[config.mk]
export PLATFORM = asap7
export DESIGN_NAME = packet_deframer
export DESIGN_NICKNAME = d
export VERILOG_FILES = /design/src/rtl/packet_deframer.sv
export SDC_FILE = /design/constraint.sdc
export NUM_CORES = 1
export LEC_CHECK = 0
export BUFFER_PORTS_ARGS = -buffer_cell BUFx2_ASAP7_75t_R
export CORE_MARGIN = 2.5
export CORE_UTILIZATION = 53
export CORNER = WC
export CTS_BUF_LIST = BUFx8_ASAP7_75t_R BUFx16f_ASAP7_75t_R
export DETAILED_ROUTE_END_ITERATION = 12
export HOLD_SLACK_MARGIN = 12.0
export PLACE_DENSITY_LB_ADDON = 0.2
export SLEW_MARGIN = 10
export SYNTH_ARGS = -nofsm -noshare
export SYNTH_HDL_FRONTEND = slang
export SYNTH_SLANG_ARGS = --single-unit
[constraint.sdc]
# times in ps, capacitances in fF
create_clock -name clk -period 430 [get_ports clk]
set_input_delay 21.5 -clock clk [delete_from_list [all_inputs] [get_ports clk]]
set_output_delay 21.5 -clock clk [all_outputs]
set_load 0.5 [all_outputs]
[src/rtl/packet_deframer.sv]
// packet_deframer: hunts for SYNC_BYTE, assembles a 4-byte payload MSB-first,
// then consumes one CRC-8/DVB-S2 byte and reports the word with a one-cycle
// word_valid pulse. Long idle gaps inside a frame abort it with frame_err.
//
// Optional feature macro: PACKET_DEFRAMER_CRC_CHECK_EN
//   defined   -> CRC is computed over the payload and compared to the CRC byte
//   undefined -> no CRC logic; the CRC byte is still consumed, crc_ok reads 1
module packet_deframer #(
  parameter logic [7:0]  SYNC_BYTE = 8'hA5,
  parameter int unsigned TIMEOUT   = 255
) (
  input  logic        clk,
  input  logic        rst,
  input  logic [7:0]  in_byte,
  input  logic        in_valid,
  output logic [31:0] word,
  output logic        word_valid,
  output logic        crc_ok,
  output logic        frame_err,
  output logic        busy
);

  typedef enum logic [1:0] {
    HUNT,
    PAYLOAD,
    CHECK
  } state_t;

  // Idle counter value at which the next idle cycle aborts the frame.
  localparam logic [15:0] IDLE_LAST = 16'(TIMEOUT - 1);

  state_t      state;
  logic [1:0]  byte_idx;
  logic [15:0] idle_cnt;
  logic [31:0] shift_reg;

`ifdef PACKET_DEFRAMER_CRC_CHECK_EN
  logic [7:0] crc;

  // One byte of CRC-8 poly 0xD5, MSB first, no reflection.
  function automatic logic [7:0] crc8_step(input logic [7:0] c, input logic [7:0] d);
    logic [7:0] r;
    r = c ^ d;
    for (int i = 0; i < 8; i++) begin
      r = r[7] ? ((r << 1) ^ 8'hD5) : (r << 1);
    end
    return r;
  endfunction
`endif

  // The frame is in progress whenever we are not hunting for a sync byte.
  assign busy = (state != HUNT);

  // Frame FSM: sync hunt, payload assembly, CRC byte, idle timeout, pulses.
  always_ff @(posedge clk) begin
    if (rst) begin
      state      <= HUNT;
      byte_idx   <= 2'd0;
      idle_cnt   <= 16'd0;
      shift_reg  <= 32'd0;
      word       <= 32'd0;
      word_valid <= 1'b0;
      crc_ok     <= 1'b0;
      frame_err  <= 1'b0;
`ifdef PACKET_DEFRAMER_CRC_CHECK_EN
      crc        <= 8'h00;
`endif
    end else begin
      word_valid <= 1'b0;
      frame_err  <= 1'b0;
      case (state)
        HUNT: begin
          idle_cnt <= 16'd0;
          byte_idx <= 2'd0;
          if (in_valid && (in_byte == SYNC_BYTE)) begin
            state <= PAYLOAD;
`ifdef PACKET_DEFRAMER_CRC_CHECK_EN
            crc   <= 8'h00;
`endif
          end
        end

        PAYLOAD: begin
          if (in_valid) begin
            idle_cnt  <= 16'd0;
            shift_reg <= {shift_reg[23:0], in_byte};
            byte_idx  <= byte_idx + 2'd1;
`ifdef PACKET_DEFRAMER_CRC_CHECK_EN
            crc       <= crc8_step(crc, in_byte);
`endif
            if (byte_idx == 2'd3) begin
              state <= CHECK;
            end
          end else if (idle_cnt == IDLE_LAST) begin
            frame_err <= 1'b1;
            state     <= HUNT;
            idle_cnt  <= 16'd0;
            byte_idx  <= 2'd0;
          end else begin
            idle_cnt <= idle_cnt + 16'd1;
          end
        end

        CHECK: begin
          if (in_valid) begin
            idle_cnt   <= 16'd0;
            word       <= shift_reg;
            word_valid <= 1'b1;
`ifdef PACKET_DEFRAMER_CRC_CHECK_EN
            crc_ok     <= (in_byte == crc);
`else
            crc_ok     <= 1'b1;
`endif
            state      <= HUNT;
          end else if (idle_cnt == IDLE_LAST) begin
            frame_err <= 1'b1;
            state     <= HUNT;
            idle_cnt  <= 16'd0;
            byte_idx  <= 2'd0;
          end else begin
            idle_cnt <= idle_cnt + 16'd1;
          end
        end

        default: begin
          state <= HUNT;
        end
      endcase
    end
  end

endmodule

== Word-level counts from Yosys, hierarchy flattened ==
Cells that the tools add are included.
Storage, ports and cells
  flip-flop bits (word level): 87
  bits of input ports: 11
  output and inout bits: 36
  word-level logic and storage cells: 47
Operators by class
  add/subtract/negate cells: 2
  equality and inequality tests: 8
  mux-type cells: 15
  bitwise logic cells: 2
  reductions and logical operators: 12
Operator list (number)
  $mux 16: 2
  $pmux 16 s2: 1
  $add 16x1->16 const B: 1
  $eq 16x8->1 const B: 1
  $mux 2: 8
  $pmux 2 s3: 2
  $eq 8x8->1 const B: 1
  $reduce_and 2->1: 4
  $eq 2x2->1 const B: 2
  $ne 2x2->1 const B: 2
  $reduce_bool 2->1: 2
  $reduce_or 2->1: 2
  $ne 3x3->1 const B: 1
  $reduce_bool 3->1: 1
  $reduce_or 3->1: 1
  $add 2x1->2 const B: 1
  $eq 2x1->1 const B: 1
  $logic_not 2->1: 1
  $mux 1: 2
  $not 1->1: 2
  $logic_and 1x1->1: 1

== Depth between registers and ports, before layout ==
  depth after elaboration: 4
  gate-level depth with buffers: 8

== Worst setup path before layout ==
No wires, ideal clock.
  path kind: reg-to-reg
  start: reg idle_cnt[1]
  end: reg idle_cnt[15]
  setup time: 27.6 ps
  arrival time: 402.6 ps
  required time: 402.4 ps
  path slack: -0.3 ps
  cell stages (with the launch flop): 7
  path buffers: 1
  path through: DFFHQNx1 -> OR3x1 -> OR4x1 -> BUFx6f -> OR5x1 -> XOR2x2 -> AND2x4
Between the ends
  longest elaborated chain between the ends: 4
  elaborated cells on any way between the ends: 5
Ends and longest elaborated chain
  from (decl): line 34  | logic [15:0] idle_cnt;
  from (signal assigned): line 100  | idle_cnt <= idle_cnt + 16'd1;
  from (signal assigned): line 121  | idle_cnt <= idle_cnt + 16'd1;
  $add 16x1->16 / $eq 16x8->1 (equally long branches)
  $mux 16 (*): line 94, 115
  $mux 16 (*): line 105  | if (in_valid) begin
  $pmux 16 s2 (*): line 71  | case (state)
Mark *: on every way between the ends. The rest lies on a longest branch, timed or not.
A chain may end at the register's enable or synchronous reset.

== Worst setup path after layout ==
  start: reg idle_cnt[1]
  end: reg idle_cnt[8]
Same word-level chain as after synthesis.

==> results.json <==
{
  "max_cap_violations": 0,
  "antenna_left": 0,
  "min-delay-path-class": "in2reg",
  "clkSlewWorstSetupHoldPaths_ps": 24,
  "clkLatencyLatePin_ps": 77,
  "synth_warnings": 1,
  "power_frac_clock_pct": 41.4,
  "tightest_slew_ps": 159,
  "place.detailed.instances": 509,
  "floorplan.initialDensity_pct": 55.8,
  "finalNonFillerCells": 536,
  "cts_tree": "built",
  "fin_area_um2": 61.3,
  "final_nets": 468,
  "seqCellArea_um2": 25.4,
  "max_freq_ghz": 2.45,
  "setup-violations-final": 0,
  "placed_wire_length_estimate_after_detailed_placement_um": 711,
  "worst_relative_slew_slack_pct": 50.4,
  "synth_cells": 461,
  "power_density_nw_per_um2": 5450,
  "maximum_number_of_pins_on_one_net_before_global_route_repair": 37,
  "fill_cells": 590,
  "worst_ep_required_time_ps": 488,
  "syn_area_um2": 57.8,
  "synth_cell_types": 26,
  "power_spent_charging_and_discharging_nets_uw": 66.4,
  "routed-via-count": 3467,
  "ios": 47,
  "post-cts-setup-buffers": 0,
  "placement.cell_area_um2": 58.2,
  "clk_buf_depth": 2,
  "post-route-util_pct": 59.2,
  "post_drt_via_cell_ratio": 6.47,
  "worst_setup_path_start_kind": "flop",
  "final_hold_viol_count": 0,
  "globalRouteOverflowTotal": 0,
  "status": "finished clean",
  "core.rowCount": 37,
  "routed_wire_length_per_instance_um": 1.82,
  "worst-setup-path-type": "reg2reg",
  "global_route.usage.total_pct": 4.99,
  "ir_drop_mv": 2.30,
  "multiInputGateArea_um2": 23.0,
  "cts_resized": 0,
  "final.period_utilization_pct": 94.7,
  "postSynthNetCount": 472,
  "post_cts_hold_buffer_count": 11,
  "number_of_buffers_created_by_cts": 9,
  "finClkSkew_ps": 4.74,
  "area_delta_synth_final_pct": 6.18,
  "wirelength_um": 973,
  "pwr-share-comb_pct": 2.1,
  "grt_setup_unrepaired": "false",
  "core_area_um2": 104,
  "hold_worst_slack_ps": 16.4,
  "r2r_start": "idle_cnt[1]",
  "arrival_time_at_the_worst_endpoint_ps": 465,
  "postSynthAreaPerCell_um2": 0.125,
  "clockRootBuffer": "BUFx8",
  "synth_area_leader_cell": "DFFHQNx1",
  "crit_path_end_kind": "flop",
  "intPower_uw": 267,
  "sw_frac_of_total_pct": 19.8,
  "io_buffer_count": 46,
  "dr.first_iter.drc_count": 136,
  "p_seq_share_pct": 56.6,
  "cts_htree_levels": 3,
  "cts_num_sinks": 87,
  "via_count_of_the_first_global_routing_pass": 3193,
  "seq_area_frac_synth_pct": 43.9,
  "antenna_cells_inserted": 0,
  "synth_area_leaders": "DFFHQNx1 44%, OA211x2 14%, NAND2x1 11%",
  "drt-pass1-iter-count": 4,
  "die_h_um": 15.4,
  "total_leakage_power_uw": 0.856,
  "grt_first_pass_wirelength_mm": 1.56,
  "setup_total_negative_slack_ps": 0,
  "post_route_cells_drive_above_1_share_pct": 41.3,
  "peak_fanout_along_the_critical_path": 6,
  "place.gp.congestion": 0.525,
  "total_count_of_max_transition_violations_in_the_final_report": 0,
  "critPathLaunch": "idle_cnt[1]",
  "floorplan.die_area_um2": 238,
  "drc_errors": 0,
  "ys_seq_elements": 87,
  "holdCritStartpoint": "rst",
  "finalCriticalPeriod_ps": 407,
  "floorplan.die.width_um": 15.4,
  "synthDominantCellAreaShare_pct": 43.9
}
-- cell usage in the layout, fill, tap and decap left out, types with 3 or more instances in the layout --
master,Yosys,layout
OR3x1,12,12
XOR2x2,8,8
OR2x2,7,7
NOR2x1,4,4
OA21x2,5,5
DFFHQNx1,87,87
AND4x1,4,4
OR4x1,5,5
BUFx2,87,71
BUFx8,0,12
INVx2,0,3
BUFx6f,2,4
AND2x2,9,9
AND3x1,10,10
NAND2x1,74,74
OA211x2,67,67
OAI21x1,3,3
INVx1,60,60
-- path summary, 6_finish.rpt --
kind	to	slack (ps)	cells past startpoint
min	idle_cnt[14]	16	4
max	idle_cnt[8]	23	6
max reg2reg	idle_cnt[8]	23	6
min reg2reg	idle_cnt[14]	103	2
-- routing by layer --
layer	track usage, %	wire length (um)	vias to the layer above
M2	11.5	430	1858
M5	1.63	24	0
M7	0	0	-
M3	9.25	444	139
M6	0	0	0
M4	2.01	74	36
M1	-	-	1434
-- power by group through the flow --
stage | Sequential [uW] | Clock [uW] | Combinational (uW)
6_report | 189 | 138 | 6.96
5_1_grt | 189 | 146 | 7.32
4_1_cts | 189 | 140 | 6.96
3_5_place_dp | 196 | 0 | 5.65
3_3_place_gp | 196 | 0 | 5.63
2_1_floorplan | 196 | 0 | 3.76
-- worst max-delay path, stage by stage, from the launching register on --
cell and delay [ps]:
DFFHQNx1 81, OR3x1 53, OR4x1 80, BUFx2 48
OR3x1 48, XOR2x2 51, AND2x2 28
-- area by class of cell --
class | count | share of cell area, %
multi-input cells | 223 | 37.4
clock inverters | 4 | 0.380
clock buffers | 12 | 3.42
repair buffers | 76 | 9.58
inverters | 60 | 4.30
well taps | 74 | 3.52
flip-flops and latches | 87 | 41.4
-- through the flow --
step / power [uW] / worst slack (ps)
after global placement: 201 / 24.1
after CTS: 337 / 24.0
final: 335 / 22.6
after global routing: 343 / 10.2
after floorplan: 200 / 0.736
after detailed placement: 201 / 21.7
-- cells by family after synthesis --
kind of cell           Yosys count  share of synthesized area (%)
buffers and inverters          151                           16.3
AND/OR/NAND/NOR                133                           21.0
XOR/XNOR                         8                           2.22
AO/OA/AOI/OAI                   82                           16.5
flip-flops                      87                           43.9
-- Yosys cell counts --
cell	instances
AO221x1	2
AND2x4	2
INVx1	60
XOR2x2	8
AO21x1	2
NOR3x1	1
AOI211x1	1
NOR2x1	4
OR2x2	7
AND2x2	9
DFFHQNx1	87
BUFx6f	2
BUFx2	87
AND5x1	2
AND4x1	4
OA211x2	67
BUFx3	2
AOI21x1	2
AND3x1	10
OA21x2	5
OAI21x1	3
OR3x1	12
NOR2x2	1
OR5x1	2
OR4x1	5
NAND2x1	74
No activity file was read; power rests on OpenSTA's default activity.
